--- src/rtl/mem_access_unit_pkg.sv ---
// Shared types and helpers for the memory access stage.
// Latency: n/a (types, constants and pure functions only).
// Backpressure: n/a.
package mem_access_unit_pkg;

    localparam logic ENABLE  = 1'b1;
    localparam logic DISABLE = 1'b0;

    // RV32I funct3 width/sign codes; store and load byte/half codes share values.
    localparam logic [2:0] FUNCT3_LB  = 3'b000;
    localparam logic [2:0] FUNCT3_LH  = 3'b001;
    localparam logic [2:0] FUNCT3_LBU = 3'b100;
    localparam logic [2:0] FUNCT3_LHU = 3'b101;
    localparam logic [2:0] FUNCT3_SB  = 3'b000;
    localparam logic [2:0] FUNCT3_SH  = 3'b001;

    typedef enum logic [0:0] {
        ST_IDLE = 1'b0,
        ST_BUSY = 1'b1
    } state_e;

    typedef enum logic [1:0] {
        SZ_BYTE = 2'd0,
        SZ_HALF = 2'd1,
        SZ_WORD = 2'd2
    } size_e;

    // Any funct3 that is not a recognised byte/half code behaves as a word.
    function automatic size_e access_size(input logic store, input logic [2:0] f3);
        if (store) begin
            if (f3 == FUNCT3_SB) return SZ_BYTE;
            if (f3 == FUNCT3_SH) return SZ_HALF;
            return SZ_WORD;
        end
        if (f3 == FUNCT3_LB || f3 == FUNCT3_LBU) return SZ_BYTE;
        if (f3 == FUNCT3_LH || f3 == FUNCT3_LHU) return SZ_HALF;
        return SZ_WORD;
    endfunction

    function automatic logic is_misaligned(input size_e sz, input logic [1:0] lo);
        return ((sz == SZ_HALF) && lo[0]) || ((sz == SZ_WORD) && (lo != 2'b00));
    endfunction

endpackage

--- src/rtl/mem_access_unit_load_extend.sv ---
// Selects the addressed byte/half/word of a read word and sign/zero-extends it.
// Latency: combinational.
// Backpressure: none.
// Ports: funct3 (load code), addr_lo (byte offset), rdata (memory word) -> data (extended result).
module load_extend
    import mem_access_unit_pkg::*;
(
    input  logic [2:0]  funct3,
    input  logic [1:0]  addr_lo,
    input  logic [31:0] rdata,
    output logic [31:0] data
);

    size_e       sz;
    logic [7:0]  byte_sel;
    logic [15:0] half_sel;
    logic        sign_en;

    always_comb begin
        sz       = access_size(1'b0, funct3);
        byte_sel = rdata[{addr_lo, 3'b000} +: 8];
        half_sel = rdata[{addr_lo[1], 4'b0000} +: 16];
        // funct3[2] marks the unsigned variants (LBU/LHU).
        sign_en  = ~funct3[2];
        case (sz)
            SZ_BYTE: data = {{24{sign_en & byte_sel[7]}}, byte_sel};
            SZ_HALF: data = {{16{sign_en & half_sel[15]}}, half_sel};
            default: data = rdata;
        endcase
    end

endmodule

--- src/rtl/mem_access_unit.sv ---
// Memory stage: one load/store per handshake to a variable-latency single-port data memory.
// Latency: accept at N, dmem_req from N+1, resp_valid one cycle after dmem_ack (earliest N+2).
// Backpressure: req_ready only in IDLE; one request in flight; dmem_req held until ack or timeout.
// Ports: req_* / is_load / is_store / funct3 / addr / w_data in; dmem_* bus; resp_valid, mem_r_data,
//        bus_err, misaligned out. Optional MEM_ACCESS_MISALIGN_TRAP_EN traps misaligned half/word.
module mem_access_unit
    import mem_access_unit_pkg::*;
#(
    parameter int unsigned TIMEOUT_CYCLES = 16
) (
    input  logic        clk,
    input  logic        rst,
    input  logic        req_valid,
    output logic        req_ready,
    input  logic        is_load,
    input  logic        is_store,
    input  logic [2:0]  funct3,
    input  logic [31:0] addr,
    input  logic [31:0] w_data,
    output logic        dmem_req,
    output logic        dmem_we,
    output logic [31:0] dmem_addr,
    output logic [3:0]  dmem_wstrb,
    output logic [31:0] dmem_wdata,
    input  logic        dmem_ack,
    input  logic [31:0] dmem_rdata,
    output logic        resp_valid,
    output logic [31:0] mem_r_data,
    output logic        bus_err,
    output logic        misaligned
);

    state_e      state_q, state_d;
    logic [15:0] cnt_q, cnt_d;
    logic        store_q, store_d;
    logic [2:0]  funct3_q, funct3_d;
    logic [31:0] addr_q, addr_d;
    logic [31:0] wdata_q, wdata_d;
    logic        resp_q, resp_d;
    logic        err_q, err_d;
    logic        mis_q, mis_d;
    logic [31:0] rdata_q, rdata_d;

    logic        new_store;
    logic        trap_mis;
    logic        busy;
    logic        timeout_hit;
    logic [31:0] ext_data;
    logic [3:0]  strb;
    logic [31:0] wrep;

    // Both op bits set resolves to a load.
    assign new_store = (is_store == ENABLE) && (is_load == DISABLE);

`ifdef MEM_ACCESS_MISALIGN_TRAP_EN
    assign trap_mis = is_misaligned(access_size(new_store, funct3), addr[1:0]);
`else
    assign trap_mis = 1'b0;
`endif

    assign busy        = (state_q == ST_BUSY);
    assign timeout_hit = (TIMEOUT_CYCLES != 0) && (cnt_q == 16'(TIMEOUT_CYCLES - 1));

    load_extend u_load_extend (
        .funct3  (funct3_q),
        .addr_lo (addr_q[1:0]),
        .rdata   (dmem_rdata),
        .data    (ext_data)
    );

    always_comb begin
        case (access_size(store_q, funct3_q))
            SZ_BYTE: begin
                strb = 4'b0001 << addr_q[1:0];
                wrep = {4{wdata_q[7:0]}};
            end
            SZ_HALF: begin
                strb = addr_q[1] ? 4'b1100 : 4'b0011;
                wrep = {2{wdata_q[15:0]}};
            end
            default: begin
                strb = 4'b1111;
                wrep = wdata_q;
            end
        endcase
    end

    always_comb begin
        state_d  = state_q;
        cnt_d    = cnt_q;
        store_d  = store_q;
        funct3_d = funct3_q;
        addr_d   = addr_q;
        wdata_d  = wdata_q;
        resp_d   = 1'b0;
        err_d    = 1'b0;
        mis_d    = 1'b0;
        rdata_d  = rdata_q;
        case (state_q)
            ST_IDLE: begin
                if (req_valid) begin
                    if (is_load || is_store) begin
                        store_d  = new_store;
                        funct3_d = funct3;
                        addr_d   = addr;
                        wdata_d  = w_data;
                        if (trap_mis) begin
                            resp_d  = 1'b1;
                            mis_d   = 1'b1;
                            rdata_d = '0;
                        end else begin
                            state_d = ST_BUSY;
                            cnt_d   = '0;
                        end
                    end else begin
                        // No operation: answer immediately without touching memory.
                        resp_d  = 1'b1;
                        rdata_d = '0;
                    end
                end
            end
            ST_BUSY: begin
                cnt_d = cnt_q + 16'd1;
                if (dmem_ack) begin
                    resp_d  = 1'b1;
                    rdata_d = store_q ? '0 : ext_data;
                    state_d = ST_IDLE;
                end else if (timeout_hit) begin
                    resp_d  = 1'b1;
                    err_d   = 1'b1;
                    rdata_d = '0;
                    state_d = ST_IDLE;
                end
            end
            default: state_d = ST_IDLE;
        endcase
    end

    always_ff @(posedge clk) begin
        if (rst) begin
            state_q  <= ST_IDLE;
            cnt_q    <= '0;
            store_q  <= 1'b0;
            funct3_q <= '0;
            addr_q   <= '0;
            wdata_q  <= '0;
            resp_q   <= 1'b0;
            err_q    <= 1'b0;
            mis_q    <= 1'b0;
            rdata_q  <= '0;
        end else begin
            state_q  <= state_d;
            cnt_q    <= cnt_d;
            store_q  <= store_d;
            funct3_q <= funct3_d;
            addr_q   <= addr_d;
            wdata_q  <= wdata_d;
            resp_q   <= resp_d;
            err_q    <= err_d;
            mis_q    <= mis_d;
            rdata_q  <= rdata_d;
        end
    end

    // Bus outputs are forced to zero outside BUSY so idle state is quiet.
    assign req_ready  = (state_q == ST_IDLE);
    assign dmem_req   = busy;
    assign dmem_we    = busy & store_q;
    assign dmem_addr  = busy ? {addr_q[31:2], 2'b00} : '0;
    assign dmem_wstrb = (busy & store_q) ? strb : 4'b0000;
    assign dmem_wdata = (busy & store_q) ? wrep : '0;
    assign resp_valid = resp_q;
    assign mem_r_data = rdata_q;
    assign bus_err    = err_q;
    assign misaligned = mis_q;

endmodule

--- config.mk ---
export PLATFORM = ihp-sg13g2
export DESIGN_NAME = mem_access_unit
export DESIGN_NICKNAME = d
export VERILOG_FILES = /design/src/rtl/mem_access_unit_pkg.sv /design/src/rtl/mem_access_unit_load_extend.sv /design/src/rtl/mem_access_unit.sv
export SDC_FILE = /design/constraint.sdc
export NUM_CORES = 1
export LEC_CHECK = 0
export CORE_UTILIZATION = 35
export CTS_CLUSTER_DIAMETER = 50
export CTS_CLUSTER_SIZE = 7
export DETAILED_ROUTE_END_ITERATION = 16
export DONT_BUFFER_PORTS = 1
export PLACE_DENSITY = 0.55
export SETUP_SLACK_MARGIN = 0.4
export SYNTH_ARGS = -nofsm -noshare
export SYNTH_HDL_FRONTEND = slang
export SYNTH_SLANG_ARGS = --single-unit
--- constraint.sdc ---
create_clock -name clk -period 1.1 [get_ports clk]
set_input_delay 0.11 -clock clk [delete_from_list [all_inputs] [get_ports clk]]
set_output_delay 0.11 -clock clk [all_outputs]
set_load 0.005 [all_outputs]
==> reports/qor.yml, run 1 <==
yosysWarnings: 1
area_delta_synth_final_pct: 67.7
switchingPower_uw: 2610
grt_pass1_wl_um: 48700
wirelength_um: 32700
grt_max_degree: 91
total_leakage_power_uw: 1.04
worst_slack_ps: -157
dp_hpwl_um: 22800
peakVddDrop_mv: 15.0
outcome: "complete, but fails checks"
antennaDiodeCount: 0
vias_per_cell: 5.48
power_frac_seq_pct: 44.2
r2r_start: "dmem_req"
yosysTopAreaCellShare_pct: 49.3
seq_area_frac_synth_pct: 49.3
drtIter0Drc: 256
crit_path_max_fanout: 7
coreArea_um2: 33300
yosys.cell_count.top_type: "nand2_1"
startpoint_type: "register"
finalCriticalPeriod_ps: 1260
cts_max_level: 5
p_per_area_nw_per_um2: 710
layoutNonFillerInstCount: 1174
place.gp.congestion: 0.557
max_freq_mhz: 796
pwr-share-clk_pct: 43.9
crit_type: "register to output pin"
ff2ff_setup_slack_ps: -160
slew_headroom_pct: 92.8
hold_buffers: 98
reg2reg_depth: 12
tap_cells: 0
ios: 211
ys_types: 33
syn_area_per_cell_um2: 15.1
place_inst: 962
synthCells: 781
end_kind: "output pin"
clkSinkCount: 119
tightest_slew_ps: 181
slew_violations: 0
antenna_found_initial: 0
vias: 6435
first_pass_iters: 4
p_int_uw: 11500
cts_root_buffer: "buf_8"
rsz0062_at_grt: "true"
rows: 48
drive_gt1_share_pct: 38.4
yosys.area.top_type: "dfrbpq_1"
cts_tree: "done"
start_util_pct: 35.5
fp.dieH_um: 219
die_area_um2: 47900
ys_ff_latch: 119
timing_hold_violations_final: 88
min-delay-start: "rst"
fin_util_pct: 59.6
portBuffers: 0
drc: 0
fin_crit_sh_pct: 114
synth_common_cells: "nand2_1 (193), a21oi_1 (121), dfrbpq_1 (119), buf_1 (47), and2_1 (46)"
drv_fanout: 1
avgRoutedWirePerCell_um: 27.9
cp.required_ps: 990
first_global_vias: 6875
ant_nets: 0
p_comb_share_pct: 11.9
synth_ff_type: "dfrbpq_1"
synth_area_um2: 11800
fin_skew_ps: 14.9
whs_ps: -185
pre_cts_ws_ps: -100
synth_area_leaders: "dfrbpq_1 (49%), nand2_1 (12%), a21oi_1 (9.3%)"
insertion_delay_ps: 380
worst_ep_arrival_time_ps: 1150
whs_endpoint: "cnt_q[12]"
hold_path_class: "input pin to register"
grt.overflow.total: 0
cts-buffers-inserted: 49
fin_nets: 1270
drv_cap: 0
violations: "negative hold slack, max-fanout violations, negative setup slack"
clk_path_buf_depth: 3
setup_viol: 175
swShare_pct: 18.5
r2r-end: "addr_q[16]"
path_clk_slew_ps: 30
die_x_um: 219
holdPathStages: 1
grt_util_all_layers_pct: 8.94
## per-layer routing
layer	GRT usage (%)	up-vias	wire length (um)
Metal1	-	3367	-
Metal2	22.5	2982	17800
Metal3	14.2	86	14300
Metal4	0	0	568
Metal5	0	-	0
## power groups by stage
stage / logic [uW] / registers (uW) / clock network (uW)
global route: 1790 / 6230 / 6530
floorplan: 741 / 6200 / 0
CTS: 1450 / 6210 / 6230
finish: 1670 / 6220 / 6180
global placement: 844 / 6240 / 0
detailed placement: 846 / 6240 / 0
## state kept, by name, summed over array words and instances, names as in the netlist
signal	count
addr_q	32
mem_r_data	32
wdata_q	32
cnt_q	16
funct3_q	3
bus_err	1
dmem_req	1
resp_valid	1
store_q	1
## worst max-delay path, cell delays in order (launching register included)
cell and delay, ps:
dfrbpq_2 190, buf_8 80, a21o_2 150, buf_8 110, buf_16 70, nor2_2 40, nor3_2 140
## stage by stage
step                      cell area, um2  total power [uW]  setup TNS, ps
final                              19800             14100         -15170
after global routing               19800             14600         -29930
after CTS                          18800             13900          -8040
after detailed placement           13900              7080          -2240
after global placement             13900              7080          -1840
after floorplan                    13700              6940           -444
## kinds of logic after synthesis
kind of cell              Yosys count  synth area share [%]
and+or+nand+nor                   361                  24.8
buffers and inverters              85                  6.06
xor gates and xnor gates            3                 0.368
other                               2                 0.123
DFF                               119                  49.3
muxes                              18                  2.76
AOI/OAI and AO/OA                 193                  16.6
## cells in the final DEF, fill, tap and decap left out, drive strengths merged
cell,synthesis,layout
a21o,43,43
a21oi,121,121
a221oi,4,4
a22oi,16,16
and2,46,46
and4,2,2
buf,70,236
dfrbpq,119,119
dlygate4sd3,0,98
inv,15,24
mux2,18,18
nand2,193,193
nand2b,8,8
nand3,8,8
nand3b,2,2
nand4,5,5
nor2,40,40
nor2b,22,22
nor3,19,19
nor4,8,8
o21ai,9,9
or2,7,7
or4,1,1
tiehi,1,119
tielo,1,3
xnor2,1,1
xor2,2,2
## worst max-delay path by stage
stage / start / end / slack, ps / depth (start not counted)
after floorplan: cnt_q[0] / mem_r_data[10] / -10 / 8
after global routing: store_q / dmem_wdata[15] / -270 / 7
after CTS: store_q / dmem_wdata[30] / -180 / 6
after global placement: addr_q[1] / mem_r_data[26] / -80 / 6
final: store_q / dmem_wdata[24] / -160 / 6
after detailed placement: cnt_q[12] / mem_r_data[11] / -100 / 7
## area by class of cell
cell class              instances  area [um2]
repair buffers                283        5000
fillers                      1674       13400
clock inverters                 9        49.0
multi-input cells             575        6370
tie cells                     122         885
clock buffers                  51        1520
inverters                      15         107
flip-flops and latches        119        5900
## what timing repair did
action                                  in CTS  in global routing
gates cloned                                 0                  0
pin swaps                                   63                 41
endpoints found under the hold margin      115                 84
resized for setup                          212                131
endpoints found under the setup margin     218                215
setup buffers                               43                 11
Power figures use the tool's default switching activity.
==> inputs of run 2 (changes only) <==
PLACE_DENSITY = unset   (was 0.55)
SYNTH_HIERARCHICAL = 1   (was unset)
==> run 2 against run 1 <==
  * The flow still finishes with violations (negative hold slack, max-fanout violations, negative setup slack)
  * Fmax shrank 1.6%
  * Area after synthesis grew 4.6%
  * Setup slack lost 21 ps
  * Sequential cell count is the same
  * Global-route usage grew 0.37 points
  * Largest power group unchanged
  * Combinational power grew 17%
==> reports/qor.yml, run 2 <==
min-delay-start: "rst"
drtIter0Drc: 404  # +58%
rsz0062_at_grt: "true"
wirelength_um: 36500  # +12%
grt_util_all_layers_pct: 9.31  # +0.37 points
vias_per_cell: 5.65  # +3.2%
setup_viol: 122  # -30%
path_clk_slew_ps: 30  # about the same
ys_types: 36  # +9.1%
synth_area_leaders: "dfrbpq_1 (47%), nand2_1 (13%), a21oi_1 (7.0%)"
rows: 49  # +2.1%
area_delta_synth_final_pct: 69.1
final_cell_mix: "nand2_2 (187), tiehi (119), dlygate4sd3_1 (99)"
avgRoutedWirePerCell_um: 29.7  # +6.5%
first_pass_iters: 5  # +1
worst_ep_arrival_time_ps: 1170  # +20 ps
ys_ff_latch: 119  # unchanged
pre_cts_ws_ps: -57.7  # +42.4 ps
worst_slack_ps: -177  # -20.7 ps
hold_buffers: 99  # +1.0%
fin_skew_ps: 7.59  # -7.35 ps
cts_tree: "done"
synth_area_um2: 12400  # +4.6%
fin_tns_setup_ps: -6390  # +8790 ps
place.gp.congestion: 0.560  # +0.61%
start_util_pct: 35.6  # +0.045 points
dp_hpwl_um: 23200  # +1.7%
tap_cells: 0  # unchanged
die_x_um: 223  # +1.9%
seq_area_frac_synth_pct: 47.1  # -2.2 points
ant_nets: 0  # unchanged
final_common_cell: "nand2_2"
clk_path_buf_depth: 3  # unchanged
clkSinkCount: 119  # unchanged
grt_max_degree: 126  # +38%
metal2Wirelength_um: 19400  # +9.1%
reg2reg_depth: 12  # unchanged
switchingPower_uw: 2720  # +4.3%
holdPathStages: 1  # unchanged
ff2ff_setup_slack_ps: -70  # +90 ps
syn_area_per_cell_um2: 14.9  # -1.6%
cts-buffers-inserted: 49  # unchanged
end_kind: "output pin"
drc: 0  # unchanged
p_comb_share_pct: 13.7  # +1.8 points
antenna_found_initial: 0  # unchanged
swShare_pct: 19.0  # +0.46 points
violations: "negative hold slack, max-fanout violations, negative setup slack"
insertion_delay_ps: 370  # about the same
startpoint_type: "register"
crit_type: "register to output pin"
dr_wl_metal3_um: 15900  # +11%
drv_cap: 0  # unchanged
worstPathCellList: "buf_8, a21o_2, buf_2, nor2_2, buf_8, nand2_2, a21oi_2"
cts_max_level: 5  # unchanged
p_per_area_nw_per_um2: 685  # -3.5%
outcome: "complete, but fails checks"
yosysWarnings: 4  # +3
vias: 6961  # +8.2%
portBuffers: 0  # unchanged
synth_ff_type: "dfrbpq_1"
power_frac_seq_pct: 43.5  # -0.7 points
antennaDiodeCount: 0  # unchanged
fp.dieH_um: 223  # +1.9%
die_area_um2: 49700  # +3.9%
finalCriticalPeriod_ps: 1280  # +20.7 ps
whs_ps: -163  # +22.1 ps
ios: 211  # unchanged
coreArea_um2: 34800  # +4.5%
dpl-instance-area_um2: 14300  # +2.7%
tightest_slew_ps: 188  # +6.93 ps
r2r_start: "dmem_req"
cp.required_ps: 990  # about the same
drv_fanout: 1  # unchanged
yosys.cell_count.top_type: "nand2_1"
cpMostUsedCell: "buf_8"
grt_pass1_wl_um: 52600  # +8.1%
fillers: 1685  # +0.66%
r2r-end: "store_q"
fin_nets: 1328  # +4.6%
pwr-share-clk_pct: 42.8  # -1.1 points
fin_util_pct: 60.1  # +0.55 points
slew_violations: 0  # unchanged
grt.overflow.total: 0  # unchanged
total_power_uw: 14300  # +1.8%
fin_crit_sh_pct: 116  # +1.9 points
dr_wl_metal4_um: 1200  # +110%
cp_slowest_cell: "dfrbpq_2"
whs_endpoint: "resp_valid"
first_global_vias: 7156  # +4.1%
p_int_uw: 11600  # +1.2%
hold_path_class: "input pin to register"
total_leakage_power_uw: 1.10  # +5.2%
timing_hold_violations_final: 119  # +35%
slew_headroom_pct: 92.5  # -0.28 points
cts_root_buffer: "buf_8"
yosys.area.top_type: "dfrbpq_1"
yosysTopAreaCellShare_pct: 47.1  # -2.2 points
max_freq_mhz: 783  # -1.6%
drive_gt1_share_pct: 44.9  # +6.5 points
synth_common_cells: "nand2_1 (222), dfrbpq_1 (119), a21oi_1 (96), o21ai_1 (66), nor2_1 (47)"
stdcell_area_um2: 20900  # +5.5%
slowest_delay_ps: 190  # about the same
crit_path_max_fanout: 7  # unchanged
synthCells: 830  # +6.3%
peakVddDrop_mv: 14.5  # -3.6%
-- run 2: worst max-delay path by stage --
stage                     start        endpoint  slack [ps]  cells after the start
floorplan              cnt_q[0]  mem_r_data[10]          60                      7
global placement      addr_q[1]  mem_r_data[25]          -5                      9
detailed placement  funct3_q[1]   dmem_wstrb[1]         -60                      6
CTS                 funct3_q[1]  dmem_wdata[15]        -180                      7
global route        funct3_q[1]  dmem_wdata[15]        -240                      7
finish              funct3_q[1]  dmem_wdata[15]        -180                      7
-- run 2: cell type report --
type | count | area, um2 | area share [%]
Multi-Input combinational cell | 629 | 6980 | 33.4
Tie cell | 122 | 885 | 4.24
Clock inverter | 9 | 49.0 | 0.234
Timing Repair Buffer | 289 | 5480 | 26.2
Clock buffer | 50 | 1510 | 7.23
Inverter | 13 | 88.9 | 0.425
Sequential cell | 119 | 5910 | 28.3
-- run 2: critical path: cells and delay by family (launching register included) --
| kind | cells | cell delay, ps |
|---|---|---|
| buf+inv | 3 | 270 |
| flops | 1 | 190 |
| simple gates | 2 | 120 |
| compound gates | 2 | 220 |
-- run 2: power by group through the flow --
stage	logic (uW)	clock network (uW)	registers [uW]
floorplan	852	0	6210
detailed placement	940	0	6250
finish	1960	6120	6230
CTS	1720	6150	6220
global placement	929	0	6250
global route	2080	6430	6250
-- run 2: kinds of logic (layout without fill, tap and decap cells) --
kind of cell	after synthesis	in the layout	share of synthesized area, %
AO/OA/AOI/OAI	199	199	15.5
XOR/XNOR	3	3	0.352
buffers and inverters	80	361	7.26
flip-flops	119	119	47.1
multiplexers	18	18	2.66
other	2	122	0.117
AND/OR/NAND/NOR	409	409	27.0
-- run 2: timing repair --
action	4_1_cts	5_1_grt
endpoints found under the hold margin	112	27
pin swaps	83	50
gates resized for setup	260	148
setup endpoints to repair	210	222
setup buffers	64	11
-- run 2: routing by layer --
layer,part of all wire [%],GRT usage [%],up-vias
Metal3,43,14.9,220
Metal5,0.066,0,-
Metal1,-,-,3518
Metal2,53,23.1,3217
Metal4,3.3,0,6
-- run 2: through the flow --
step | hold slack (ps) | instances
6_report | -163 | 1231
5_1_grt | -43.4 | 1231
4_1_cts | -88.1 | 1220
3_5_place_dp | 178 | 998
3_3_place_gp | 179 | 997
2_1_floorplan | 171 | 950
==> inputs of run 3 (changes only) <==
PLACE_DENSITY = 0.52   (was unset)
RECOVER_POWER = 25   (was unset)
==> run 3 against run 2 <==
  * The run still ends with negative hold slack, max-fanout violations, negative setup slack unresolved
  * Via count is 6.2% lower
  * Register-to-register slack about the same
  * Setup slack better by 22 ps
  * Clock skew increased by 9.8 ps
  * Core utilization fell by 2.0 points
  * Die area did not move
  * Design area down 3.4%
  * Largest cell class unchanged
  * Fmax grew 1.7%
  * Total power fell by 1.3%
  * Sequential share of layout area increased by 0.90 points
==> reports/qor.yml, run 3 (synthesis results as in run 2) <==
outcome: "complete, but fails checks"
violations: "negative hold slack, max-fanout violations, negative setup slack"
tap_cells: 0  # unchanged
total_leakage_power_uw: 1.10  # +0.48%
clk_path_buf_depth: 3  # unchanged
cts_tree: "done"
coreArea_um2: 34800  # unchanged
avgRoutedWirePerCell_um: 28.1  # -5.4%
reg2reg_depth: 10  # -2
final_common_cell: "nand2_2"
startpoint_type: "register"
fillers: 1843  # +9.4%
stdcell_area_um2: 20200  # -3.4%
setup_viol: 102  # -16%
die_x_um: 223  # unchanged
drc: 0  # unchanged
grt_pass1_wl_um: 50200  # -4.5%
fin_skew_ps: 17.3  # +9.75 ps
fin_tns_setup_ps: -5250  # +1130 ps
hold_path_class: "input pin to register"
dp_hpwl_um: 23600  # +1.8%
portBuffers: 0  # unchanged
cp.required_ps: 990  # about the same
dr_wl_metal3_um: 15800  # -0.72%
max_freq_mhz: 796  # +1.7%
ant_nets: 0  # unchanged
die_area_um2: 49700  # unchanged
fin_crit_sh_pct: 114  # -2.0 points
seq_area_um2: 5890  # -0.28%
wirelength_um: 34200  # -6.4%
fin_nets: 1310  # -1.4%
cts-buffers-inserted: 49  # unchanged
insertion_delay_ps: 380  # about the same
first_pass_iters: 4  # -1
worstPathCellList: "buf_8, a21o_1, buf_2, nor2_2, buf_8, nand2_2, a21oi_2"
grt_util_all_layers_pct: 8.93  # -0.38 points
clkSinkCount: 119  # unchanged
tightest_slew_ps: 192  # +4.14 ps
finalCriticalPeriod_ps: 1260  # -21.9 ps
crit_path_max_fanout: 8  # +1
grt_max_degree: 126  # unchanged
holdPathStages: 1  # unchanged
rows: 49  # unchanged
antenna_found_initial: 1  # +1
rsz0062_at_grt: "true"
drv_cap: 0  # unchanged
final_cell_mix: "nand2_2 (126), tiehi (119), nand2_1 (96)"
total_power_uw: 14100  # -1.3%
fin_util_pct: 58.1  # -2.0 points
place.gp.congestion: 0.572  # +2.2%
p_per_area_nw_per_um2: 699  # +2.1%
drtIter0Drc: 244  # -40%
area_delta_synth_final_pct: 63.4
grt.overflow.total: 0  # unchanged
whs_ps: -196  # -33.4 ps
vias_per_cell: 5.36  # -5.2%
cp_slowest_cell: "dfrbpq_2"
slew_headroom_pct: 92.4  # -0.17 points
drv_fanout: 1  # unchanged
fp.dieH_um: 223  # unchanged
cts_root_buffer: "buf_8"
ios: 211  # unchanged
vias: 6531  # -6.2%
timing_hold_violations_final: 119  # unchanged
dr_wl_metal4_um: 831  # -31%
worst_ep_arrival_time_ps: 1150  # -20 ps
slew_violations: 0  # unchanged
metal2Wirelength_um: 17600  # -9.4%
drive_gt1_share_pct: 38.2  # -6.7 points
cts_max_level: 5  # unchanged
worst_slack_ps: -156  # +21.9 ps
multi_input_area_um2: 6760  # -3.2%
slowest_delay_ps: 180  # about the same
dpl-instance-area_um2: 14100  # -1.0%
path_clk_slew_ps: 20  # about the same
peakVddDrop_mv: 16.9  # +17%
cpMostUsedCell: "buf_8"
first_global_vias: 7077  # -1.1%
crit_type: "register to output pin"
start_util_pct: 35.6  # unchanged
end_kind: "output pin"
[run 3: cell count changes in the layout (fill, tap and decap cells not counted), moves of 3 or more]
cell	change
buf_4	+6
and2_1	+4
buf_16	-8
nand2_2	-61
and2_2	-4
nand2_1	+61
dfrbpq_2	-9
buf_2	-7
buf_8	-4
dfrbpq_1	+9
dlygate4sd3_1	-4
antennanp	+3
[run 3: area by class of cell]
class,count,area share [%]
clock buffer,52,7.55
inverter,13,0.521
multi-input combinational,629,33.4
timing repair buffer,271,24.6
antenna,3,0.0808
tie,122,4.38
sequential,119,29.2
clock inverter,9,0.242
[run 3: through the flow]
step	setup slack [ps]	std cells
floorplan	64.5	950
global placement	-79.3	991
detailed placement	-62.7	991
CTS	-180	1191
global route	-229	1218
finish	-156	1218
[run 3: final timing paths]
check	startpoint	endpoint	slack [ps]
setup / recovery	funct3_q[1]	dmem_wdata[10]	-160
hold / removal	rst	resp_valid	-200
setup reg to reg	dmem_req	addr_q[20]	-70
hold reg to reg	addr_q[4]	addr_q[4]	300
[run 3: power breakdown]
group	switching, uW	internal, uW	total (uW)
combinational	740	1020	1760
sequential	102	6110	6220
clock	1790	4360	6160
[run 3: repair_timing]
action,in CTS,in global routing
endpoints found under the setup margin,217,222
gates resized for setup,236,93
pin swaps,61,38
hold buffers,94,1
setup buffers,45,23
hold endpoints to repair,114,107
[run 3: critical path: cells and delay by family (launching register included)]
| family | cells | cell delay [ps] |
|---|---|---|
| AOI/OAI and AO/OA | 2 | 220 |
| and+or+nand+nor | 2 | 110 |
| DFF | 1 | 180 |
| buffers and inverters | 3 | 260 |
[run 3: metal layers]
| metal | track usage (%) | share of wire, % |
|---|---|---|
| Metal4 | 0 | 2.4 |
| Metal2 | 21.6 | 51 |
| Metal5 | 0 | 0 |
| Metal3 | 14.8 | 46 |
